The PDK used here is ASAP7 with modified .lib files: the timing, capacitance and power values were changed, while the .lef, .gds and wire RC files are unchanged. All results below are for the modified .lib, and differ from what the original PDK gives.

### src/rtl/serial_adder_ctrl_if.sv
// ----------------------------------------------------------------------------
// serial_adder_ctrl_if : start/result handshake bundle for serial_adder_ctrl
// Revision: 1.0
// ----------------------------------------------------------------------------
`default_nettype none

interface serial_adder_ctrl_if #(
  parameter int WIDTH = 8
);
  logic             start_valid;
  logic             start_ready;
  logic [WIDTH-1:0] A;
  logic [WIDTH-1:0] B;
  logic             Cin;
  logic             res_valid;
  logic             res_ready;
  logic [WIDTH-1:0] Sum;
  logic             Cout;
  logic             busy;

  modport master (
    output start_valid, A, B, Cin, res_ready,
    input  start_ready, res_valid, Sum, Cout, busy
  );

  modport slave (
    input  start_valid, A, B, Cin, res_ready,
    output start_ready, res_valid, Sum, Cout, busy
  );
endinterface

`default_nettype wire

### src/rtl/serial_adder_ctrl.sv
// ----------------------------------------------------------------------------
// serial_adder_ctrl : bit-serial WIDTH-bit adder, one full_adder reused per bit
// Revision: 1.0
// ----------------------------------------------------------------------------
`default_nettype none

module full_adder (
  input  wire logic a,
  input  wire logic b,
  input  wire logic cin,
  output logic      sum,
  output logic      cout
);
  assign sum  = a ^ b ^ cin;
  assign cout = (a & b) | (cin & (a ^ b));
endmodule

module serial_adder_ctrl #(
  parameter int WIDTH = 8
) (
  input  wire logic          clk,
  input  wire logic          rst_n,
  serial_adder_ctrl_if.slave bus
);
  localparam int CW = $clog2(WIDTH) + 1;

  localparam logic [1:0] S_IDLE = 2'd0;
  localparam logic [1:0] S_RUN  = 2'd1;
  localparam logic [1:0] S_DONE = 2'd2;

  logic [1:0]       r_state;
  logic [1:0]       w_next_state;
  logic [WIDTH-1:0] r_a_sr;
  logic [WIDTH-1:0] r_b_sr;
  logic [WIDTH-1:0] r_s_sr;
  logic [WIDTH-1:0] w_s_next;
  logic [WIDTH-1:0] r_sum;
  logic             r_cout;
  logic             r_carry;
  logic [CW-1:0]    r_cnt;
  logic             w_fa_sum;
  logic             w_fa_cout;
  logic             w_accept;
  logic             w_last;
  logic             w_start_ready;
  logic             w_busy;
  logic             w_res_valid;

  full_adder u_fa (
    .a    (r_a_sr[0]),
    .b    (r_b_sr[0]),
    .cin  (r_carry),
    .sum  (w_fa_sum),
    .cout (w_fa_cout)
  );

  assign w_accept = bus.start_valid && (r_state == S_IDLE);
  assign w_last   = (r_state == S_RUN) && (r_cnt == CW'(WIDTH - 1));

  always_ff @(posedge clk or negedge rst_n) begin
    if (!rst_n) begin
      r_state <= S_IDLE;
    end else begin
      r_state <= w_next_state;
    end
  end

  always_comb begin
    w_next_state = r_state;
    case (r_state)
      S_IDLE:  if (w_accept) w_next_state = S_RUN;
      S_RUN:   if (w_last) w_next_state = S_DONE;
      S_DONE:  if (bus.res_ready) w_next_state = S_IDLE;
      default: w_next_state = S_IDLE;
    endcase
  end

  always_comb begin
    w_start_ready = (r_state == S_IDLE);
    w_busy        = (r_state != S_IDLE);
    w_res_valid   = (r_state == S_DONE);
  end

  // Sum bit enters at the MSB; after WIDTH shifts bit 0 of the operation lands in bit 0.
  always_comb begin
    w_s_next            = r_s_sr >> 1;
    w_s_next[WIDTH-1]   = w_fa_sum;
  end

  always_ff @(posedge clk or negedge rst_n) begin
    if (!rst_n) begin
      r_a_sr  <= '0;
      r_b_sr  <= '0;
      r_s_sr  <= '0;
      r_carry <= 1'b0;
      r_cnt   <= '0;
      r_sum   <= '0;
      r_cout  <= 1'b0;
    end else if (w_accept) begin
      r_a_sr  <= bus.A;
      r_b_sr  <= bus.B;
      r_carry <= bus.Cin;
      r_cnt   <= '0;
    end else if (r_state == S_RUN) begin
      r_a_sr  <= r_a_sr >> 1;
      r_b_sr  <= r_b_sr >> 1;
      r_s_sr  <= w_s_next;
      r_carry <= w_fa_cout;
      r_cnt   <= r_cnt + CW'(1);
      if (w_last) begin
        r_sum  <= w_s_next;
        r_cout <= w_fa_cout;
      end
    end
  end

  assign bus.start_ready = w_start_ready;
  assign bus.busy        = w_busy;
  assign bus.res_valid   = w_res_valid;
  assign bus.Sum         = r_sum;
  assign bus.Cout        = r_cout;
endmodule

`default_nettype wire
### src/flat_wrapper.sv
// flat-port wrapper written by rule: the top's interface ports become plain ports
module serial_adder_ctrl_flat 
#(
  parameter int WIDTH = 8
)
  (clk, rst_n, bus_start_valid, bus_A, bus_B, bus_Cin, bus_res_ready, bus_start_ready, bus_res_valid, bus_Sum, bus_Cout, bus_busy);
  serial_adder_ctrl_if #(.WIDTH(WIDTH)) bus_i ();
  input  wire logic clk;
  input  wire logic rst_n;
  input wire logic [$bits(bus_i.start_valid)-1:0] bus_start_valid;
  input wire logic [$bits(bus_i.A)-1:0] bus_A;
  input wire logic [$bits(bus_i.B)-1:0] bus_B;
  input wire logic [$bits(bus_i.Cin)-1:0] bus_Cin;
  input wire logic [$bits(bus_i.res_ready)-1:0] bus_res_ready;
  output wire logic [$bits(bus_i.start_ready)-1:0] bus_start_ready;
  output wire logic [$bits(bus_i.res_valid)-1:0] bus_res_valid;
  output wire logic [$bits(bus_i.Sum)-1:0] bus_Sum;
  output wire logic [$bits(bus_i.Cout)-1:0] bus_Cout;
  output wire logic [$bits(bus_i.busy)-1:0] bus_busy;
  assign bus_i.start_valid = bus_start_valid;
  assign bus_i.A = bus_A;
  assign bus_i.B = bus_B;
  assign bus_i.Cin = bus_Cin;
  assign bus_i.res_ready = bus_res_ready;
  assign bus_start_ready = bus_i.start_ready;
  assign bus_res_valid = bus_i.res_valid;
  assign bus_Sum = bus_i.Sum;
  assign bus_Cout = bus_i.Cout;
  assign bus_busy = bus_i.busy;
  serial_adder_ctrl #(.WIDTH(WIDTH)) u_core (.clk(clk), .rst_n(rst_n), .bus(bus_i));
endmodule
### config.mk
export PLATFORM = asap7
export DESIGN_NAME = serial_adder_ctrl_flat
export DESIGN_NICKNAME = d
export VERILOG_FILES = /design/src/rtl/serial_adder_ctrl_if.sv /design/src/rtl/serial_adder_ctrl.sv /design/src/flat_wrapper.sv
export SDC_FILE = /design/constraint.sdc
export NUM_CORES = 1
export LEC_CHECK = 0
export ABC_AREA = 1
export ABC_CLOCK_PERIOD_IN_PS = 340
export BUFFER_PORTS_ARGS = -buffer_cell BUFx2_ASAP7_75t_R
export CAP_MARGIN = 20
export CORE_AREA = 1 1 10.1 10.3
export CORNER = TC
export DETAILED_ROUTE_END_ITERATION = 12
export DIE_AREA = 0 0 11.1 11.3
export PLACE_DENSITY_LB_ADDON = 0.2
export SETUP_SLACK_MARGIN = 50.0
export SYNTH_ARGS = -nofsm -noshare
export SYNTH_HDL_FRONTEND = slang
export SYNTH_SLANG_ARGS = --single-unit
export TC_NLDM_LIB_FILES = /design/modified/asap7sc7p5t_AO_RVT_TT_nldm_211120.lib /design/modified/asap7sc7p5t_INVBUF_RVT_TT_nldm_220122.lib /design/modified/asap7sc7p5t_OA_RVT_TT_nldm_211120.lib /design/modified/asap7sc7p5t_SIMPLE_RVT_TT_nldm_211120.lib /design/modified/asap7sc7p5t_SEQ_RVT_TT_nldm_220123.lib
### constraint.sdc
# times in ps, capacitances in fF
create_clock -name clk -period 340 [get_ports clk]
set_input_delay 34 -clock clk [delete_from_list [all_inputs] [get_ports clk]]
set_output_delay 34 -clock clk [all_outputs]
set_load 5 [all_outputs]
### asap7_excerpts/config.mk
# Some lines of asap7/config.mk
# The design's config.mk overrides what is set with ?=.
export DONT_USE_CELLS          = *x1p*_ASAP7* *xp*_ASAP7*
export DONT_USE_CELLS          += SDF* ICG*
export PLACE_DENSITY ?= 0.60
export MIN_ROUTING_LAYER       ?= M2
export MIN_CLK_ROUTING_LAYER   ?= M4
export MAX_ROUTING_LAYER       ?= M7
### asap7_excerpts/tech.lef
# Some lines of asap7/lef/asap7_tech_1x_201209.lef
LAYER M1
  TYPE ROUTING ;
  DIRECTION VERTICAL ;
  PITCH 0.036 ;
  WIDTH 0.018 ;
END M1
LAYER M2
  TYPE ROUTING ;
  DIRECTION HORIZONTAL ;
  WIDTH 0.018 ;
  PITCH 0.045 0.036 ;
END M2
LAYER M3
  TYPE ROUTING ;
  DIRECTION VERTICAL ;
  PITCH 0.036 ;
  WIDTH 0.018 ;
END M3
LAYER M4
  TYPE ROUTING ;
  DIRECTION HORIZONTAL ;
  PITCH 0.048 ;
  WIDTH 0.024 ;
END M4
LAYER M5
  TYPE ROUTING ;
  DIRECTION VERTICAL ;
  PITCH 0.048 ;
  WIDTH 0.024 ;
END M5
LAYER M6
  TYPE ROUTING ;
  DIRECTION HORIZONTAL ;
  PITCH 0.064 ;
  WIDTH 0.032 ;
END M6
LAYER M7
  TYPE ROUTING ;
  DIRECTION VERTICAL ;
  PITCH 0.064 ;
  WIDTH 0.032 ;
  TYPE ROUTING ;
  DIRECTION VERTICAL ;
END M7
# Some lines of asap7/lef/asap7sc7p5t_28_R_1x_220121a.lef
SITE asap7sc7p5t
  CLASS CORE ;
  SIZE 0.054 BY 0.270 ;
END asap7sc7p5t
### asap7_excerpts/setRC.tcl
# Some lines of asap7/setRC.tcl
# Resistance in kohm and capacitance in fF, per um of wire. Final timing uses extracted values instead.
set_layer_rc -layer M2 -resistance 4.62311E-02 -capacitance 1.84542E-01
set_layer_rc -layer M3 -resistance 3.63251E-02 -capacitance 1.53955E-01
set_layer_rc -layer M4 -resistance 2.03083E-02 -capacitance 1.89434E-01
set_layer_rc -layer M5 -resistance 1.93005E-02 -capacitance 1.71593E-01
set_layer_rc -layer M6 -resistance 1.18619E-02 -capacitance 1.76146E-01
set_layer_rc -layer M7 -resistance 1.25311E-02 -capacitance 1.47030E-01
set_wire_rc -signal -resistance 3.23151E-02 -capacitance 1.73323E-01
set_wire_rc -clock -resistance 5.13971E-02 -capacitance 1.44549E-01
### asap7_excerpts/modified/cells.lib
/* modified .lib (not the original values) */
/* Excerpt of the modified library that the flow read. Cells: for some kinds of gate, the type with
   the most total area after synthesis (run 1). It also covers part of the worst setup path after
   layout (run 1). Delay tables are given for some arcs of that path, cut to the rows and columns
   near its slews and loads. Further tables are examples, with their first few index points only.
   All files have the units and conditions of the first. Other cells, attributes and tables are
   omitted. */
/* /design/modified/asap7sc7p5t_AO_RVT_TT_nldm_211120.lib (modified) */
library (asap7sc7p5t_AO_RVT_TT_nldm_211120) {
  delay_model : table_lookup;
  capacitive_load_unit (1,ff);
  leakage_power_unit : "1pW";
  time_unit : "1ps";
  voltage_unit : "1V";
  nom_voltage : 0.7;
  lu_table_template (delay_template_7x7_x1) {
    variable_1 : input_net_transition;
    variable_2 : total_output_net_capacitance;
  }
  cell (AOI21x1_ASAP7_75t_R) {
    area : 0.11664;
    leakage_power () {
      value : 63.4795;
    }
    pin (Y) {
      direction : output;
      function : "(!A1 * !B) + (!A2 * !B)";
      max_capacitance : 23.04;
      timing () {
        related_pin : "A1";
        timing_sense : negative_unate;
        timing_type : combinational;
        cell_rise (delay_template_7x7_x1) {
          index_1 ("5, 10");
          index_2 ("0.36, 0.72, 1.44");
          values ( \
            "17.0237, 20.2073, 26.3246", \
            "19.6222, 22.7756, 28.9295" \
          );
        }
      }
    }
    pin (A1) {
      direction : input;
      capacitance : 0.81214;
    }
    pin (A2) {
      direction : input;
      capacitance : 0.703201;
    }
    pin (B) {
      direction : input;
      capacitance : 0.82809;
    }
  }
}
/* /design/modified/asap7sc7p5t_INVBUF_RVT_TT_nldm_220122.lib (modified) */
library (asap7sc7p5t_INVBUF_RVT_TT_nldm_211120) {
  lu_table_template (delay_template_7x7_x1) {
    variable_1 : input_net_transition;
    variable_2 : total_output_net_capacitance;
  }
  cell (BUFx2_ASAP7_75t_R) {
    area : 0.0729;
    leakage_power () {
      value : 51.8419;
    }
    pin (Y) {
      direction : output;
      function : "A";
      max_capacitance : 92.16;
    }
    pin (A) {
      direction : input;
      capacitance : 0.518251;
    }
  }
  cell (BUFx3_ASAP7_75t_R) {
    area : 0.08748;
    pin (Y) {
      direction : output;
      function : "A";
      max_capacitance : 92.16;
      timing () {
        related_pin : "A";
        timing_sense : positive_unate;
        timing_type : combinational;
        cell_fall (delay_template_7x7_x1) {
          index_1 ("40, 80, 160");
          index_2 ("1.44, 2.88, 5.76");
          values ( \
            "32.4629, 35.1412, 39.5806", \
            "42.3223, 45.2037, 49.9021", \
            "55.8017, 59.0801, 64.168" \
          );
        }
      }
    }
    pin (A) {
      direction : input;
      capacitance : 0.610702;
    }
  }
  cell (BUFx6f_ASAP7_75t_R) {
    area : 0.1458;
    pin (Y) {
      direction : output;
      function : "A";
      max_capacitance : 184.32;
      timing () {
        related_pin : "A";
        timing_sense : positive_unate;
        timing_type : combinational;
        cell_rise (delay_template_7x7_x1) {
          index_1 ("20, 40");
          index_2 ("5.76, 11.52, 23.04");
          values ( \
            "25.452, 30.3291, 39.4595", \
            "31.2693, 36.1999, 45.376" \
          );
        }
        cell_fall (delay_template_7x7_x1) {
          index_1 ("5, 10");
          index_2 ("2.88, 5.76");
          values ( \
            "18.2342, 20.8199", \
            "20.3387, 22.9266" \
          );
        }
      }
    }
    pin (A) {
      direction : input;
      capacitance : 1.16678;
    }
  }
  cell (INVx1_ASAP7_75t_R) {
    area : 0.04374;
    leakage_power () {
      value : 31.7185;
    }
    pin (Y) {
      direction : output;
      function : "!A";
      max_capacitance : 46.08;
    }
    pin (A) {
      direction : input;
      capacitance : 0.446348;
    }
  }
  cell (INVx5_ASAP7_75t_R) {
    area : 0.10206;
    pin (Y) {
      direction : output;
      function : "!A";
      max_capacitance : 184.32;
      timing () {
        related_pin : "A";
        timing_sense : negative_unate;
        timing_type : combinational;
        cell_fall (delay_template_7x7_x1) {
          index_1 ("10, 20");
          index_2 ("2.88, 5.76");
          values ( \
            "9.47698, 12.395", \
            "12.3287, 16.3096" \
          );
        }
      }
    }
    pin (A) {
      direction : input;
      capacitance : 2.09339;
    }
  }
}
/* /design/modified/asap7sc7p5t_OA_RVT_TT_nldm_211120.lib (modified) */
library (asap7sc7p5t_OA_RVT_TT_nldm_211120) {
  lu_table_template (delay_template_7x7_x1) {
    variable_1 : input_net_transition;
    variable_2 : total_output_net_capacitance;
  }
  power_lut_template (power_template_7x7_x1) {
    variable_1 : input_transition_time;
    variable_2 : total_output_net_capacitance;
  }
  cell (OAI21x1_ASAP7_75t_R) {
    area : 0.11664;
    leakage_power () {
      value : 54.6332;
    }
    pin (Y) {
      direction : output;
      function : "(!A1 * !A2) + (!B)";
      max_capacitance : 46.08;
      timing () {
        related_pin : "A1";
        timing_sense : negative_unate;
        timing_type : combinational;
        cell_rise (delay_template_7x7_x1) {
          index_1 ("5, 10");
          index_2 ("0.72, 1.44");
          values ( \
            "15.0841, 19.2448", \
            "17.299, 21.5014" \
          );
        }
      }
      internal_power () {
        related_pin : "B";
        when : "(!A1 * A2)";
        rise_power (power_template_7x7_x1) {
          index_1 ("5, 10, 20");
          index_2 ("0.72, 1.44");
          values ( \
            "0.299214, 0.302428", \
            "0.290499, 0.296319", \
            "0.286711, 0.288412" \
          );
        }
      }
    }
    pin (A1) {
      direction : input;
      capacitance : 1.04566;
    }
    pin (A2) {
      direction : input;
      capacitance : 0.895347;
    }
    pin (B) {
      direction : input;
      capacitance : 1.17565;
    }
  }
}
/* /design/modified/asap7sc7p5t_SIMPLE_RVT_TT_nldm_211120.lib (modified) */
library (asap7sc7p5t_SIMPLE_RVT_TT_nldm_211120) {
  lu_table_template (delay_template_7x7_x1) {
    variable_1 : input_net_transition;
    variable_2 : total_output_net_capacitance;
  }
  power_lut_template (power_template_7x7_x1) {
    variable_1 : input_transition_time;
    variable_2 : total_output_net_capacitance;
  }
  cell (FAx1_ASAP7_75t_R) {
    area : 0.20412;
    leakage_power () {
      value : 80.6318;
    }
    pin (CON) {
      direction : output;
      function : "(!A * !B) + (!A * !CI) + (!B * !CI)";
      max_capacitance : 46.08;
      timing () {
        related_pin : "A";
        timing_sense : negative_unate;
        timing_type : combinational;
        cell_rise (delay_template_7x7_x1) {
          index_1 ("5, 10, 20");
          index_2 ("0.72, 1.44");
          values ( \
            "27.201, 35.1803", \
            "29.4668, 37.5222", \
            "33.521, 41.5664" \
          );
        }
      }
    }
    pin (SN) {
      direction : output;
      function : "(A * B * !CI) + (A * !B * CI) + (!A * B * CI) + (!A * !B * !CI)";
      max_capacitance : 46.08;
    }
    pin (A) {
      direction : input;
      capacitance : 1.42503;
    }
    pin (B) {
      direction : input;
      capacitance : 1.55743;
    }
    pin (CI) {
      direction : input;
      capacitance : 1.16568;
    }
  }
  cell (NAND2x2_ASAP7_75t_R) {
    area : 0.1458;
    pin (Y) {
      direction : output;
      function : "(!A) + (!B)";
      max_capacitance : 92.16;
      timing () {
        related_pin : "A";
        timing_sense : negative_unate;
        timing_type : combinational;
        cell_rise (delay_template_7x7_x1) {
          index_1 ("10, 20");
          index_2 ("1.44, 2.88");
          values ( \
            "18.1223, 22.6443", \
            "23.6256, 28.2219" \
          );
        }
      }
    }
    pin (A) {
      direction : input;
      capacitance : 1.76829;
    }
    pin (B) {
      direction : input;
      capacitance : 1.87636;
    }
  }
  cell (NAND3x2_ASAP7_75t_R) {
    area : 0.2916;
    leakage_power () {
      value : 191.856;
    }
    pin (Y) {
      direction : output;
      function : "(!A) + (!B) + (!C)";
      max_capacitance : 92.16;
    }
    pin (A) {
      direction : input;
      capacitance : 2.43233;
    }
    pin (B) {
      direction : input;
      capacitance : 2.37762;
    }
    pin (C) {
      direction : input;
      capacitance : 2.1939;
    }
  }
  cell (NOR2x1_ASAP7_75t_R) {
    area : 0.08748;
    leakage_power () {
      value : 40.2108;
    }
    pin (Y) {
      direction : output;
      function : "(!A * !B)";
      max_capacitance : 46.08;
      timing () {
        related_pin : "A";
        timing_sense : negative_unate;
        timing_type : combinational;
        cell_rise (delay_template_7x7_x1) {
          index_1 ("5, 10, 20");
          index_2 ("0.72, 1.44");
          values ( \
            "15.4786, 20.1577", \
            "17.9862, 22.7023", \
            "21.9677, 27.2155" \
          );
        }
      }
    }
    pin (A) {
      direction : input;
      capacitance : 1.06144;
    }
    pin (B) {
      direction : input;
      capacitance : 1.07821;
    }
  }
  cell (OR3x1_ASAP7_75t_R) {
    area : 0.08748;
    leakage_power () {
      value : 50.3811;
    }
    pin (Y) {
      direction : output;
      function : "(A) + (B) + (C)";
      max_capacitance : 46.08;
      timing () {
        related_pin : "A";
        timing_sense : positive_unate;
        timing_type : combinational;
        cell_rise (delay_template_7x7_x1) {
          index_1 ("5, 10");
          index_2 ("0.72, 1.44, 2.88");
          values ( \
            "18.0944, 22.2564, 30.1658", \
            "20.3733, 24.5275, 32.4493" \
          );
        }
      }
      internal_power () {
        related_pin : "C";
        rise_power (power_template_7x7_x1) {
          index_1 ("5, 10");
          index_2 ("0.72, 1.44, 2.88");
          values ( \
            "0.161319, 0.168069, 0.173892", \
            "0.155371, 0.161996, 0.168875" \
          );
        }
      }
    }
    pin (A) {
      direction : input;
      capacitance : 0.408141;
    }
    pin (B) {
      direction : input;
      capacitance : 0.381613;
    }
    pin (C) {
      direction : input;
      capacitance : 0.38181;
    }
  }
  cell (TIEHIx1_ASAP7_75t_R) {
    area : 0.04374;
    leakage_power () {
      value : 0.341965;
    }
    pin (H) {
      direction : output;
      function : "1";
    }
  }
}
/* /design/modified/asap7sc7p5t_SEQ_RVT_TT_nldm_220123.lib (modified) */
library (asap7sc7p5t_SEQ_RVT_TT_nldm_220123) {
  lu_table_template (delay_template_7x7) {
    variable_1 : input_net_transition;
    variable_2 : total_output_net_capacitance;
  }
  power_lut_template (passive_power_template_7x1) {
    variable_1 : input_transition_time;
  }
  cell (DFFASRHQNx1_ASAP7_75t_R) {
    area : 0.37908;
    leakage_power () {
      value : 138.506;
    }
    pin (QN) {
      direction : output;
      function : "IQN";
      max_capacitance : 46.08;
      timing () {
        related_pin : "CLK";
        timing_sense : non_unate;
        timing_type : rising_edge;
        cell_fall (delay_template_7x7) {
          index_1 ("40, 80");
          index_2 ("0.72, 1.44, 2.88");
          values ( \
            "102.13, 111.589, 126.318", \
            "115.412, 124.902, 139.635" \
          );
        }
      }
    }
    pin (CLK) {
      direction : input;
      capacitance : 0.449012;
      internal_power () {
        when : "(!D * !RESETN * !SETN * !QN)";
        rise_power (passive_power_template_7x1) {
          index_1 ("5, 10");
          values ( \
            "0.323087, 0.319571" \
          );
        }
      }
    }
    pin (D) {
      direction : input;
      capacitance : 0.544829;
    }
    pin (RESETN) {
      direction : input;
      capacitance : 0.717596;
    }
    pin (SETN) {
      direction : input;
      capacitance : 1.04707;
    }
    ff (IQN,IQNN) {
      clear : "!SETN";
      clocked_on : "CLK";
      next_state : "!D";
      preset : "!RESETN";
    }
  }
}
Results with the modified .lib:
# Yosys cells after proc, flatten, opt, wreduce, memory -nomap -nowiden

Index checks and enable logic that the tools add are counted.

Latch bits: 0
Register bits after elaboration: 40
ROM bits: 0
Logic and storage cells: 41
Memories: 0
Memory bits (writable): 0

Multipliers: 0
Reductions and logical operators: 8
Div/mod/pow operators: 0
$lt $le $gt $ge: 0
Multiplexer cells: 12
Add/sub/neg operators: 1
Equal/unequal tests: 6
Shifts and indexed selects: 0
Bitwise gates (word level): 6

Operators with widths:

| operator            | number |
|---|---|
| $mux 8              | 4 |
| $mux 4              | 2 |
| $mux 2              | 3 |
| $pmux 2 s3          | 1 |
| $reduce_and 3->1    | 2 |
| $add 4x1->4 const B | 1 |
| $eq 4x3->1 const B  | 1 |
| $ne 2x1->1 const B  | 2 |
| $reduce_bool 2->1   | 2 |
| $and 1x1->1         | 2 |
| $eq 2x1->1 const B  | 1 |
| $eq 2x2->1 const B  | 1 |
| $logic_and 1x1->1   | 2 |
| $logic_not 2->1     | 1 |
| $mux 1              | 2 |
| $ne 2x2->1 const B  | 1 |
| $reduce_and 2->1    | 1 |
| $xor 1x1->1         | 2 |
| $not 1->1           | 1 |
| $or 1x1->1          | 1 |

# Depth between registers and ports, before layout

Gate-level depths: netlist (run 1).

Depth after elaboration: 5
Mapped depth: 6
Gate-level depth less buffers: 5

# Cells and area by module

Synthesis (run 1) repeated with hierarchy kept, for this count alone.

Cell total of the unflattened synthesis: 219
Area, all modules: 32.601 um^2

Modules (own cells, without submodules):

| module            | cells each | sequential area each (um^2) | instances | area an instance (um^2) |
|---|---|---|---|---|
| serial_adder_ctrl | 216        | 14.784                      | 1         | 32.222 |
| full_adder        | 3          | 0.000                       | 1         | 0.379 |

# Worst setup path before layout (run 1)

No wires, ideal clock.

Path kind: register -> register
From: register u_core.r_state[0]
To: register u_core.r_b_sr[1]
Arrival: 321.2 ps
Cell stages (with the launch flop): 5
Slack: -22.4 ps
Path through: DFFASRHQNx1 -> NAND2x1 -> BUFx2 -> OR3x1 -> NAND3x2

Word-level cells in the longest chain between the ends: 3

RTL lines:

| element                                            | line                     | text |
|---|---|---|
| start: declaration                                 | serial_adder_ctrl.sv:31  | `logic [1:0] r_state;` |
| start signal: assignment                           | serial_adder_ctrl.sv:64  | `r_state <= w_next_state;` |
| $logic_not 2->1                                    | serial_adder_ctrl.sv:57  | `assign w_accept = bus.start_valid && (r_state == S_IDLE);` |
| $logic_and 1x1->1                                  | serial_adder_ctrl.sv:57  |  |
| $mux 8 / $reduce_bool 2->1 (equally long branches) | n/a                      |  |
| end signal: assignment                             | serial_adder_ctrl.sv:101 | `r_b_sr <= bus.B;` |
| end signal: assignment                             | serial_adder_ctrl.sv:106 | `r_b_sr <= r_b_sr >> 1;` |
| end: declaration                                   | serial_adder_ctrl.sv:34  | `logic [WIDTH-1:0] r_b_sr;` |

Parallel ways exist; a longest one is shown, timed or not.
A chain may end at the register's enable or synchronous reset.

# Worst setup path after layout (run 1)

From: register u_core.r_state[1]
To: output bus_start_ready

Word-level cells in the longest chain between the ends: 1

RTL lines:

| element          | line                    | text |
|---|---|---|
| $logic_not 2->1  | serial_adder_ctrl.sv:79 | `w_start_ready = (r_state == S_IDLE);` |
| end: declaration | flat_wrapper.sv:15      | `output wire logic [$bits(bus_i.start_ready)-1:0] bus_start_ready;` |

No other way between the ends.

# Cells and area after synthesis (run 1), for the excerpt's cell types

Cells by type:

| library cell                 | number | total area (um^2) |
|---|---|---|
| DFFASRHQNx1                  | 39     | 14.784 |
| OR3x1                        | 39     | 3.412 |
| OAI21x1                      | 29     | 3.383 |
| NAND3x2                      | 7      | 2.041 |
| INVx1                        | 35     | 1.531 |
| BUFx2                        | 9      | 0.656 |
| NOR2x1                       | 4      | 0.350 |
| AOI21x1                      | 2      | 0.233 |
| FAx1                         | 1      | 0.204 |
| BUFx6f                       | 1      | 0.146 |
| BUFx3                        | 1      | 0.087 |
| TIEHIx1                      | 1      | 0.044 |
| types not in the excerpt (8) | 42     | 4.943 |
| total                        | 210    | 31.814 |

# Slew, load and delay along the final worst setup path (run 1)

With extracted wires. A load is pins plus wire; the timer also models wire resistance, so a delay can differ from the table's value at that load.

Path kind: register -> output
Clock arrival at the launching flip-flop: 61.6 ps

Arc by arc:

| library cell | arc       | edge in and out | input wire delay (ps) | input slew (ps) | fanout | output load (fF) | cell delay (ps) | arrival at the output (ps) |
|---|---|---|---|---|---|---|---|---|
| DFFASRHQNx1  | CLK -> QN | rise -> fall    | 0.0                   | 42.6            | 2      | 2.18             | 119.9           | 181.5 |
| BUFx3        | A -> Y    | fall -> fall    | 0.3                   | 54.8            | 2      | 3.09             | 39.1            | 220.9 |
| NAND2x2      | A -> Y    | fall -> rise    | 0.2                   | 15.4            | 1      | 1.22             | 20.3            | 241.5 |
| BUFx6f       | A -> Y    | rise -> rise    | 0.1                   | 20.3            | 4      | 5.78             | 25.1            | 266.6 |
| INVx5        | A -> Y    | rise -> fall    | 1.2                   | 15.8            | 2      | 1.93             | 9.9             | 277.8 |
| BUFx6f       | A -> Y    | fall -> fall    | 0.1                   | 9.3             | 1      | 5.20             | 21.8            | 299.8 |

Arrival: 300.4 ps
Required time: 306.0 ps
Slack: 5.6 ps

Results with the modified .lib:
==> results of run 1 <==
state kept, by name, summed over array words and instances, names as in the netlist:
register         flops
u_core.r_state       2
u_core.r_a_sr        8
u_core.r_cnt         4
u_core.bus.Cout      1
u_core.bus.Sum       8
u_core.r_b_sr        8
u_core.r_carry       1
u_core.r_s_sr        7
how the worst max path moves through the flow:
stage / to / slack, ps
finish: bus_start_ready / 6
global route: u_core.r_a_sr[1]$_DFFE_PN0P_ / -5
CTS: bus_res_valid / 8
detailed placement: u_core.r_state[1]$_DFFE_PN0P_ / 15
global placement: u_core.r_state[1]$_DFFE_PN0P_ / 23
floorplan: u_core.r_b_sr[1]$_DFFE_PN0P_ / -16
power by group:
| part | total (mW) | switching (mW) | internal (mW) | leakage, nW |
|---|---|---|---|---|
| Sequential | 0.277 | 0.0323 | 0.245 | 3.02 |
| Combinational | 0.492 | 0.233 | 0.260 | 12.3 |
| Clock | 0.0698 | 0.0469 | 0.0229 | 0.329 |
critical path: cells and delay by family, from the launching register on:
| kind | cells | cell delay, ps |
|---|---|---|
| AND/OR/NAND/NOR | 1 | 20 |
| buffers and inverters | 4 | 96 |
| flip-flops | 1 | 120 |
per-stage QoR:
| step | worst slack, ps | utilization, % | power [mW] |
|---|---|---|---|
| final | 5.57 | 52.0 | 0.839 |
| after global routing | -5.02 | 52.0 | 0.871 |
| after CTS | 8.04 | 51.2 | 0.828 |
| after detailed placement | 15.5 | 45.9 | 0.700 |
| after global placement | 22.8 | 45.9 | 0.697 |
| after floorplan | -16.2 | - | 0.637 |
final cells by class:
cell class,count,area (um2),share of cell area [%]
Tie cell,39,1.71,3.94
Multi-Input combinational cell,121,15.1,34.9
Clock buffer,5,0.365,0.842
Clock inverter,3,0.481,1.11
Tap cell,68,1.98,4.58
Inverter,39,1.92,4.45
Sequential cell,39,14.8,34.2
Timing Repair Buffer,80,6.87,15.9
Timing Repair inverter,1,0.0583,0.135
timing repair:
item | in CTS | in global routing
gates resized for setup | 15 | 11
setup endpoints to repair | 35 | 36
gates cloned | 2 | 1
hold endpoints to repair | 53 | 0
setup buffers | 15 | 1
hold buffers | 20 | 0
pin swaps | 17 | 20
per-layer routing:
metal / GRT usage [%] / vias up / share of wire, %
M5: 1.26 / 0 / 1.9
M4: 2.26 / 13 / 8.3
M6: 0 / 0 / 0
M1: - / 853 / -
M3: 12.6 / 86 / 50
M7: 0 / - / 0
M2: 13.7 / 1247 / 40
placed cells by master, fill, tap and decap left out, types with 5 or more instances in the layout:
cell type    synthesis  final
OR2x6                7      9
NAND3x1              8      8
NAND2x2              0     10
BUFx6f               1     10
INVx2                2      6
OAI21x1             29     29
INVx1               35     31
TIEHIx1              1     39
BUFx3                1     21
OR3x1               39     39
BUFx2                9     54
NAND3x2              7      7
DFFASRHQNx1         39     39
OR2x2                6      5
kinds of logic after synthesis:
group                      Yosys count  synth area share (%)
other                                1                 0.137
AOI/OAI and AO/OA                   34                  12.6
DFF                                 39                  46.5
buffers and inverters               50                  8.52
and+or+nand+nor                     85                  31.6
adders and majority gates            1                 0.642
==> results.ini, run 1 <==
[global_route]
grt-ovfl-total = 0
grt_max_degree = 28
grt_usage_pct = 6.14
grt_pass1_wl_mm = 1.00
grt_pass1_vias = 2224

[drt]
drt-vias-per-instance = 5.57
drc_errors = 0
drt_iter0_drc = 41
wl_per_cell_um = 1.49
final_antenna_net_count = 0
route.m3.wl_um = 291
wl_m4_um = 49
routed_wl_um = 587
m2Wirelength_um = 235
dr.pass1.iters = 2
vias = 2199

[timing]
rsz0062_at_grt = true
fin_crit_ps = 334
maxSlewViolCount = 0
tightest_slew_ps = 137
fin_crit_sh_pct = 98.4
holdWs_ps = 1.81
hold_viol = 0
fin_skew_ps = 5.39
slew_headroom_pct = 57.2
setup_viol = 0
fmax_ghz = 2.99
tns_ps = 0

[cells_and_area]
instances_no_fill = 395
fillers = 445
finalInstanceArea_um2 = 43.3
antennaDiodeCount = 0
syn_to_final_growth_pct = 36.1
layout-drive-gt1-share_pct = 39.4
final_nets = 348

[clock_network]
clockBufferDepth = 2
cts-buffers-inserted = 5
cts_max_level = 2
clock-sinks = 39
clk_latency_ps = 63
tritoncts = done
clk_pin_slew_ps = 43
root_buffer = BUFx2

[placed_design]
place_hpwl_um = 379
io_buffers = 32
routabilityCongestion = 0.543
post-place-cells = 348
post_dp_cell_area_um2 = 38.2

[floorplanning]
dieWidth_um = 11.1
die_h_um = 11.3
start_util_pct = 38.2
core_area_um2 = 83.3
std_cell_rows = 34
io_pins = 33
die_area_um2 = 125

[yosys]
syn_area_um2 = 31.8
synthTopCellsByCount = 39 x DFFASRHQNx1, 39 x OR3x1, 35 x INVx1
synth_top_area_share_pct = 46.5
yosysTopAreaCell = DFFASRHQNx1
yosysWarnings = 1
synth_top_flop_cell = DFFASRHQNx1
ys_async_sr_fraction_pct = 100
synthCells = 210
synth_cell_types = 20
yosys-top-cells-area = DFFASRHQNx1 46%, OR3x1 11%, OAI21x1 11%
yosysSeqAreaShare_pct = 46.5
ys_ff_latch = 39
syn_area_per_cell_um2 = 0.151

[critical_path]
regToRegSetupSlack_ps = 7
worstSetupPathType = flip-flop to output pin
crit_path_end_kind = output pin
worstReg2RegEnd = u_core.r_a_sr[1]$_DFFE_PN0P_
cp.arrival_ps = 300
r2r-start = u_core.r_state[1]$_DFFE_PN0P_
cpMaxStageDelayCell = DFFASRHQNx1
critical_path.max_stage_delay_ps = 120
reg2reg_depth = 6
crit_path_start = u_core.r_state[1]$_DFFE_PN0P_
path_cells = BUFx3 > NAND2x2 > BUFx6f > INVx5 > BUFx6f
cpMostUsedCell = BUFx6f
crit_fanout = 4
crit_required_ps = 306
crit_path_start_kind = flip-flop

[power_and_ir_drop]
p_leak_nw = 15.7
p_per_area_nw_per_um2 = 19400
peakVddDrop_mv = 4.13

[outcome]
status = finished clean

[hold_path]
hold_path_class = input pin to asynchronous set/reset pin

[run]
cap_violations = 0

Note: power is estimated with default switching activity, not from simulation.
==> run 2: changes to the inputs <==
--- a/config.mk
+++ b/config.mk
@@ -6,16 +6,18 @@
 export NUM_CORES = 1
 export LEC_CHECK = 0
 export ABC_AREA = 1
-export ABC_CLOCK_PERIOD_IN_PS = 340
+export ABC_CLOCK_PERIOD_IN_PS = 307
 export BUFFER_PORTS_ARGS = -buffer_cell BUFx2_ASAP7_75t_R
 export CAP_MARGIN = 20
-export CORE_AREA = 1 1 10.1 10.3
+export CORE_AREA = 1 1 10.2 10.4
 export CORNER = TC
 export DETAILED_ROUTE_END_ITERATION = 12
-export DIE_AREA = 0 0 11.1 11.3
+export DIE_AREA = 0 0 11.2 11.4
 export PLACE_DENSITY_LB_ADDON = 0.2
 export SETUP_SLACK_MARGIN = 50.0
 export SYNTH_ARGS = -nofsm -noshare
 export SYNTH_HDL_FRONTEND = slang
+export SYNTH_HIERARCHICAL = 1
+export SYNTH_MINIMUM_KEEP_SIZE = 0
 export SYNTH_SLANG_ARGS = --single-unit
 export TC_NLDM_LIB_FILES = /design/modified/asap7sc7p5t_AO_RVT_TT_nldm_211120.lib /design/modified/asap7sc7p5t_INVBUF_RVT_TT_nldm_220122.lib /design/modified/asap7sc7p5t_OA_RVT_TT_nldm_211120.lib /design/modified/asap7sc7p5t_SIMPLE_RVT_TT_nldm_211120.lib /design/modified/asap7sc7p5t_SEQ_RVT_TT_nldm_220123.lib
==> constraint.sdc (replaced) <==
# times in ps, capacitances in fF
create_clock -name clk -period 307 [get_ports clk]
set_input_delay 30.7 -clock clk [delete_from_list [all_inputs] [get_ports clk]]
set_output_delay 30.7 -clock clk [all_outputs]
set_load 5 [all_outputs]
Results with the modified .lib:
==> run 2 against run 1 <==
Compared with the run above: die area increased by 1.8%; synthesized area increased by 2.5%; the run now ends with negative setup slack unresolved; sequential cell count unchanged; sequential power increased by 11%; hold slack improved by 0.14 ps; final area increased by 2.5%; critical endpoint is now u_core/r_a_sr[5]$_DFFE_PN0P_; clock-buffer cell count unchanged; synthesized cell count increased by 4.3%; via count decreased by 2.4%; routed wire length decreased by 3.4%; register-to-register slack got worse by 18 ps.
==> results.ini, run 2 <==
[run]
cap_violations = 0  ; unchanged

[power_and_ir_drop]
peakVddDrop_mv = 5.22  ; was 4.13 mV
p_per_area_nw_per_um2 = 20600  ; was 19400 nW/um2
p_leak_nw = 16.6  ; was 15.7 nW

[drt]
wl_m4_um = 38  ; was 49 um
routed.top_layer = M5  ; unchanged
m2Wirelength_um = 227  ; was 235 um
route.m3.wl_um = 284  ; was 291 um
drt-vias-per-instance = 5.21  ; was 5.57
drc_errors = 0  ; unchanged
wl_per_cell_um = 1.38  ; was 1.49 um
routed_wl_um = 567  ; was 587 um
vias = 2147  ; was 2199
final_antenna_net_count = 0  ; unchanged
drt_iter0_drc = 43  ; was 41
dr.pass1.iters = 2  ; unchanged

[hold_path]
hold_path_end = u_core/r_a_sr[6]$_DFFE_PN0P_
holdPathStages = 4
hold_path_class = input pin to flip-flop  ; was input pin to asynchronous set/reset pin
hp-start = bus_A[6]

[yosys]
syn_area_per_cell_um2 = 0.149  ; was 0.151 um2
synth_top_area_share_pct = 45.3  ; was 46.5%
synthCells = 219  ; was 210
yosysSeqAreaShare_pct = 45.3  ; was 46.5%
ys_ff_latch = 39  ; unchanged
synth_top_flop_cell = DFFASRHQNx1  ; unchanged
ys_async_sr_fraction_pct = 100  ; unchanged
yosysMostFrequentCell = INVx1
yosys-top-cells-area = DFFASRHQNx1 45%, OAI21x1 10%, OR3x1 8.6%  ; was DFFASRHQNx1 46%, OR3x1 11%, OAI21x1 11%
syn_area_um2 = 32.6  ; was 31.8 um2
synth_cell_types = 21  ; was 20
yosysWarnings = 34  ; was 1
synthTopCellsByCount = 46 x INVx1, 39 x DFFASRHQNx1, 32 x OR3x1  ; was 39 x DFFASRHQNx1, 39 x OR3x1, 35 x INVx1
yosysTopAreaCell = DFFASRHQNx1  ; unchanged

[critical_path]
regToRegSetupSlack_ps = -11  ; was 7 ps
crit_required_ps = 338  ; was 306 ps
r2r-start = u_core/r_state[1]$_DFFE_PN0P_  ; was u_core.r_state[1]$_DFFE_PN0P_
path_cells = BUFx3 > NAND2x2 > BUFx6f > BUFx6f > OR3x1 > NAND3x2  ; was BUFx3 > NAND2x2 > BUFx6f > INVx5 > BUFx6f
crit_path_end_kind = flip-flop  ; was output pin
crit_fanout = 11  ; was 4
crit_cells = 6  ; was 5
worstSetupPathType = flip-flop to flip-flop  ; was flip-flop to output pin
cp_top_family = flip-flops  ; unchanged
worstReg2RegEnd = u_core/r_a_sr[5]$_DFFE_PN0P_  ; was u_core.r_a_sr[1]$_DFFE_PN0P_
cpMostUsedCell = BUFx6f  ; unchanged
cp.arrival_ps = 349  ; was 300 ps
cp_num_buf_inv = 3  ; was 4
cpMaxStageDelayCell = DFFASRHQNx1  ; unchanged
crit_path_start_kind = flip-flop  ; unchanged
reg2reg_depth = 6  ; unchanged
critical_path.max_stage_delay_ps = 106  ; was 120 ps

[timing]
tightest_slew_ps = 147  ; was 137 ps
hold_viol = 0  ; unchanged
slew_headroom_pct = 54.0  ; was 57.2%
worst_slack_ps = -11.2  ; was 5.57 ps
fin_skew_ps = 4.54  ; was 5.39 ps
maxSlewViolCount = 0  ; unchanged
fin_crit_sh_pct = 104
setup_viol = 25  ; was 0
fmax_ghz = 3.14
rsz0062_at_grt = true  ; unchanged
fin_crit_ps = 318

[cells_and_area]
finalInstanceArea_um2 = 44.4  ; was 43.3 um2
final_nets = 367  ; was 348
layout_common_cells = 43 x BUFx2, 39 x BUFx3, 39 x DFFASRHQNx1, 39 x TIEHIx1, 37 x INVx1  ; was 54 x BUFx2, 39 x OR3x1, 39 x DFFASRHQNx1, 39 x TIEHIx1, 31 x INVx1
layout-drive-gt1-share_pct = 40.7  ; was 39.4%
antennaDiodeCount = 0  ; unchanged
syn_to_final_growth_pct = 36.1  ; about the same
final_common_cell = BUFx2  ; unchanged

[floorplanning]
die_h_um = 11.4  ; was 11.3 um
dieWidth_um = 11.2  ; was 11.1 um
std_cell_rows = 34  ; unchanged
start_util_pct = 38.9  ; was 38.2%
io_pins = 33  ; unchanged
die_area_um2 = 128  ; was 125 um2
core_area_um2 = 83.8  ; was 83.3 um2

[clock_network]
clock-sinks = 39  ; unchanged
tritoncts = done  ; unchanged
cts-buffers-inserted = 5  ; unchanged
clockBufferDepth = 2  ; unchanged
root_buffer = BUFx2  ; unchanged
clk_latency_ps = 59  ; was 63 ps
clk_pin_slew_ps = 37  ; was 43 ps
cts_max_level = 2  ; unchanged

[placed_design]
post_dp_cell_area_um2 = 40.2  ; was 38.2 um2
dp_slack_ps = -19.0  ; was 15.5 ps
routabilityCongestion = 0.497  ; was 0.543
place_hpwl_um = 388  ; was 379 um
io_buffers = 32  ; unchanged

[global_route]
grt-ovfl-total = 0  ; unchanged
grt_max_degree = 31  ; was 28
grt_pass1_vias = 2167  ; was 2224
grt_pass1_wl_um = 965  ; was 1.00 mm
grt_usage_pct = 5.77  ; was 6.14%

[outcome]
status = finished with violations  ; was finished clean
violations = negative setup slack

## run 2: cell types whose count changed in the layout (fill, tap and decap cells not counted), sizes merged, moves of 2 or more
cell	delta
AOI21	-2
NAND2	+9
OR3	-7
BUF	+10
OA21	+2
OR2	-14
INV	+12
AO21	+6
## run 2: how the worst max path moves through the flow
stage / start / endpoint / slack (ps)
floorplan: u_core/r_state[0]$_DFFE_PN0P_ / u_core/r_a_sr[0]$_DFFE_PN0P_ / -67
finish: u_core/r_state[1]$_DFFE_PN0P_ / u_core/r_a_sr[5]$_DFFE_PN0P_ / -11
detailed placement: u_core/r_state[1]$_DFFE_PN0P_ / u_core/r_a_sr[3]$_DFFE_PN0P_ / -19
global route: u_core/r_state[1]$_DFFE_PN0P_ / bus_busy / -19
global placement: u_core/r_state[1]$_DFFE_PN0P_ / u_core/r_a_sr[3]$_DFFE_PN0P_ / -17
CTS: u_core/r_state[1]$_DFFE_PN0P_ / bus_busy / -12
## run 2: logic make-up after synthesis
logic type / synth area share [%]
fa+ha+maj: 0.626
flops: 45.3
xor+xnor: 0.492
buf+inv: 10.4
simple gates: 29.1
compound gates: 13.9
other cells: 0.134
## run 2: power breakdown
| group | leakage (nW) | total, mW | switching [mW] | internal, mW |
|---|---|---|---|---|
| Sequential | 3.02 | 0.307 | 0.0363 | 0.271 |
| Combinational | 13.5 | 0.547 | 0.260 | 0.286 |
| Clock | 0.145 | 0.0620 | 0.0438 | 0.0182 |
## run 2: worst min-delay path, delay by kind of cell
kind	cells	cell delay (ps)
buf+inv	2	25
simple gates	2	38
## run 2: final cells by class
class / instances / area [um2]
inverters: 53 / 2.74
clock inverters: 1 / 0.0437
repair buffers: 90 / 8.14
well taps: 68 / 1.98
fillers: 486 / 39.4
clock buffers: 5 / 0.365
multi-input cells: 117 / 14.6
tie cells: 39 / 1.71
flip-flops and latches: 39 / 14.8
## run 2: per-layer routing
metal | vias up | GRT usage [%]
M5 | 0 | 1.78
M6 | 0 | 0
M3 | 78 | 11.5
M1 | 884 | -
M7 | - | 0
M2 | 1168 | 12.9
M4 | 17 | 2.00
## run 2: metrics by stage
step	utilization [%]	cells	total power, mW	setup TNS (ps)	hold slack [ps]
2_1_floorplan	-	257	0.703	-1639	-3.58
3_3_place_gp	48.0	372	0.787	-201	52.6
3_5_place_dp	48.0	372	0.791	-226	52.4
4_1_cts	51.5	401	0.891	-213	0.0477
5_1_grt	53.0	412	0.951	-386	0.0122
6_report	53.0	412	0.916	-172	1.95
## run 2: repair_timing
action                                  in CTS  in global routing
hold buffers                                16                  2
setup buffers                                7                  8
resized for setup                           23                 18
endpoints found under the hold margin       47                  2
gates cloned                                 0                  1
endpoints found under the setup margin      47                 51
pin swaps                                    5                 11
==> run 3: changes to the inputs <==
--- a/config.mk
+++ b/config.mk
@@ -7,12 +7,13 @@
 export LEC_CHECK = 0
 export ABC_AREA = 1
 export ABC_CLOCK_PERIOD_IN_PS = 307
-export BUFFER_PORTS_ARGS = -buffer_cell BUFx2_ASAP7_75t_R
 export CAP_MARGIN = 20
 export CORE_AREA = 1 1 10.2 10.4
 export CORNER = TC
 export DETAILED_ROUTE_END_ITERATION = 12
 export DIE_AREA = 0 0 11.2 11.4
+export DONT_BUFFER_PORTS = 1
+export GPL_TIMING_DRIVEN = 0
 export PLACE_DENSITY_LB_ADDON = 0.2
 export SETUP_SLACK_MARGIN = 50.0
 export SYNTH_ARGS = -nofsm -noshare
Results with the modified .lib:
==> run 3 against run 2 <==
Compared with the run above: the run still ends with negative setup slack unresolved; critical path depth is the same; register-to-register slack lost 8 ps; non-clock buffer count shrank 7; final area grew 1.4%; hold slack lost 1.1 ps; clock skew grew 2.1 ps; routed wire length grew 10%; setup slack lost 7.9 ps; clock power grew 57%; sequential share of layout area shrank 0.45 points; global-route usage grew 0.60 points; clock-buffer cell count grew 1; critical path type unchanged; largest cell class is now multi-input gates.
==> results.ini, run 3 (synthesis gave the netlist of run 2 again) <==
[cells_and_area]
syn_to_final_growth_pct = 38.0  ; was 36.1%
layout-drive-gt1-share_pct = 41.3  ; was 40.7%
antennaDiodeCount = 0  ; unchanged
final_nets = 360  ; was 367
layout_common_cells = 45 x BUFx2, 39 x DFFASRHQNx1, 39 x TIEHIx1  ; was 43 x BUFx2, 39 x BUFx3, 39 x DFFASRHQNx1, 39 x TIEHIx1, 37 x INVx1
final_common_cell = BUFx2  ; unchanged

[floorplanning]
io_pins = 33  ; unchanged
die_area_um2 = 128  ; unchanged
start_util_pct = 38.9  ; unchanged
std_cell_rows = 34  ; unchanged
die_h_um = 11.4  ; unchanged
core_area_um2 = 83.8  ; unchanged
dieWidth_um = 11.2  ; unchanged

[timing]
hold_viol = 0  ; unchanged
setup_viol = 28  ; was 25
tightest_slew_ps = 198  ; was 147 ps
holdWs_ps = 0.887  ; was 1.95 ps
fin_skew_ps = 6.60  ; was 4.54 ps
fmax_ghz = 3.07  ; was 3.14 GHz
rsz0062_at_grt = true  ; unchanged
maxSlewViolCount = 0  ; unchanged
fin_crit_ps = 326  ; was 318 ps
fin_crit_sh_pct = 106  ; was 104%
tns_ps = -298  ; was -172 ps
slew_headroom_pct = 38.0  ; was 54.0%
worst_slack_ps = -19.1  ; was -11.2 ps

[critical_path]
crit_required_ps = 339  ; was 338 ps
cpMostUsedCell = NOR2x1  ; was BUFx6f
worstReg2RegEnd = u_core/bus.Sum[6]$_DFFE_PN0P_  ; was u_core/r_a_sr[5]$_DFFE_PN0P_
reg2reg_depth = 6  ; unchanged
path_cells = NOR2x1 > INVx2 > NOR2x1 > NAND2x1 > BUFx6f > OAI21x1  ; was BUFx3 > NAND2x2 > BUFx6f > BUFx6f > OR3x1 > NAND3x2
cpMaxStageDelayCell = DFFASRHQNx1  ; unchanged
cp_num_buf_inv = 2  ; was 3
crit_path_start = u_core/r_cnt[1]$_DFFE_PN0P_  ; was u_core/r_state[1]$_DFFE_PN0P_
worstSetupPathType = flip-flop to flip-flop  ; unchanged
r2r-start = u_core/r_cnt[1]$_DFFE_PN0P_  ; was u_core/r_state[1]$_DFFE_PN0P_
crit_path_start_kind = flip-flop  ; unchanged
regToRegSetupSlack_ps = -19  ; was -11 ps
crit_path_end_kind = flip-flop  ; unchanged
critical_path.max_stage_delay_ps = 122  ; was 106 ps
cp_top_family = flip-flops  ; unchanged
cp.arrival_ps = 358  ; was 349 ps
crit_fanout = 5  ; was 11

[drt]
wl_per_cell_um = 1.54  ; was 1.38 um
vias = 2225  ; was 2147
wl_m4_um = 45  ; was 38 um
drt-vias-per-instance = 5.47  ; was 5.21
drc_errors = 0  ; unchanged
drt_iter0_drc = 19  ; was 43
routed.top_layer = M5  ; unchanged
route.m3.wl_um = 342  ; was 284 um
m2Wirelength_um = 220  ; was 227 um
dr.pass1.iters = 3  ; was 2
final_antenna_net_count = 0  ; unchanged
routed_wl_um = 626  ; was 567 um

[hold_path]
holdPathStages = 3  ; was 4
hold_path_class = input pin to flip-flop  ; unchanged
hp-start = bus_start_valid  ; was bus_A[6]
hold_path_end = u_core/r_b_sr[2]$_DFFE_PN0P_  ; was u_core/r_a_sr[6]$_DFFE_PN0P_

[global_route]
grt_usage_pct = 6.36  ; was 5.77%
grt_pass1_wl_mm = 1.05  ; was 965 um
grt_max_degree = 40  ; was 31
grt_pass1_vias = 2228  ; was 2167
grt-ovfl-total = 0  ; unchanged

[clock_network]
clk_latency_ps = 63  ; was 59 ps
clockBufferDepth = 2  ; unchanged
tritoncts = done  ; unchanged
clk_pin_slew_ps = 46  ; was 37 ps
clock-sinks = 39  ; unchanged
cts-buffers-inserted = 5  ; unchanged
root_buffer = BUFx2  ; unchanged
cts_max_level = 2  ; unchanged

[placed_design]
routabilityCongestion = 0.525  ; was 0.497
io_buffers = 0  ; was 32
place_hpwl_um = 375  ; was 388 um

[power_and_ir_drop]
p_leak_nw = 17.4  ; was 16.6 nW
peakVddDrop_mv = 5.03  ; was 5.22 mV
p_per_area_nw_per_um2 = 21400  ; was 20600 nW/um2

[run]
cap_violations = 0  ; unchanged

[outcome]
status = finished with violations  ; unchanged
violations = negative setup slack  ; unchanged

==> run 3: cell types whose count changed in the layout (fill, tap and decap cells not counted), sizes merged <==
cell  change
INV       +1
BUF       -6
==> run 3: worst register-to-register path: stages, from the launching register on <==
cell,delay (ps)
DFFASRHQNx1,122
NOR2x1,41
INVx2,20
NOR2x1,26
NAND2x1,31
BUFx6f,34
OAI21x1,20
==> run 3: per-layer routing <==
metal,track usage (%),vias up
M4,2.25,16
M1,-,871
M6,0,0
M5,1.72,0
M3,13.8,87
M2,13.1,1251
M7,0,-
==> run 3: how the worst max path moves through the flow <==
stage,endpoint,depth (start not counted)
2_1_floorplan,u_core/r_a_sr[0]$_DFFE_PN0P_,5
3_3_place_gp,u_core/r_a_sr[3]$_DFFE_PN0P_,5
3_5_place_dp,u_core/r_a_sr[3]$_DFFE_PN0P_,5
4_1_cts,u_core/r_a_sr[1]$_DFFE_PN0P_,6
5_1_grt,u_core/bus.Sum[6]$_DFFE_PN0P_,6
6_report,u_core/bus.Sum[6]$_DFFE_PN0P_,6
==> run 3: where the power goes <==
part           internal, mW  switching (mW)  total (mW)
registers             0.271          0.0355       0.306
clock network        0.0447          0.0527      0.0974
logic                 0.283           0.274       0.557
==> run 3: area by class of cell <==
type / instances / area, um2
buffer: 9 / 1.53
clock buffer: 6 / 0.685
clock inverter: 2 / 0.175
fill: 455 / 38.8
inverter: 53 / 2.80
multi-input combinational: 117 / 14.8
sequential: 39 / 14.8
tap: 68 / 1.98
tie: 39 / 1.71
timing repair buffer: 74 / 6.47
==> run 3: through the flow <==
step	cell area [um2]	util, %	power (mW)	worst slack, ps	instances
2_1_floorplan	34.7	-	0.703	-66.8	257
4_1_cts	43.8	52.3	0.937	-13.0	398
6_report	45.0	53.7	0.961	-19.1	407
5_1_grt	45.0	53.7	0.996	-32.0	407
3_5_place_dp	36.7	43.8	0.737	-109	325
3_3_place_gp	36.7	43.8	0.734	-106	325
==> run 3: timing repair <==
item,4_1_cts,5_1_grt
pin swaps,40,31
resized for setup,26,17
hold buffers,34,4
endpoints found under the setup margin,42,48
cloned,3,2
setup buffers,28,3
endpoints found under the hold margin,59,4
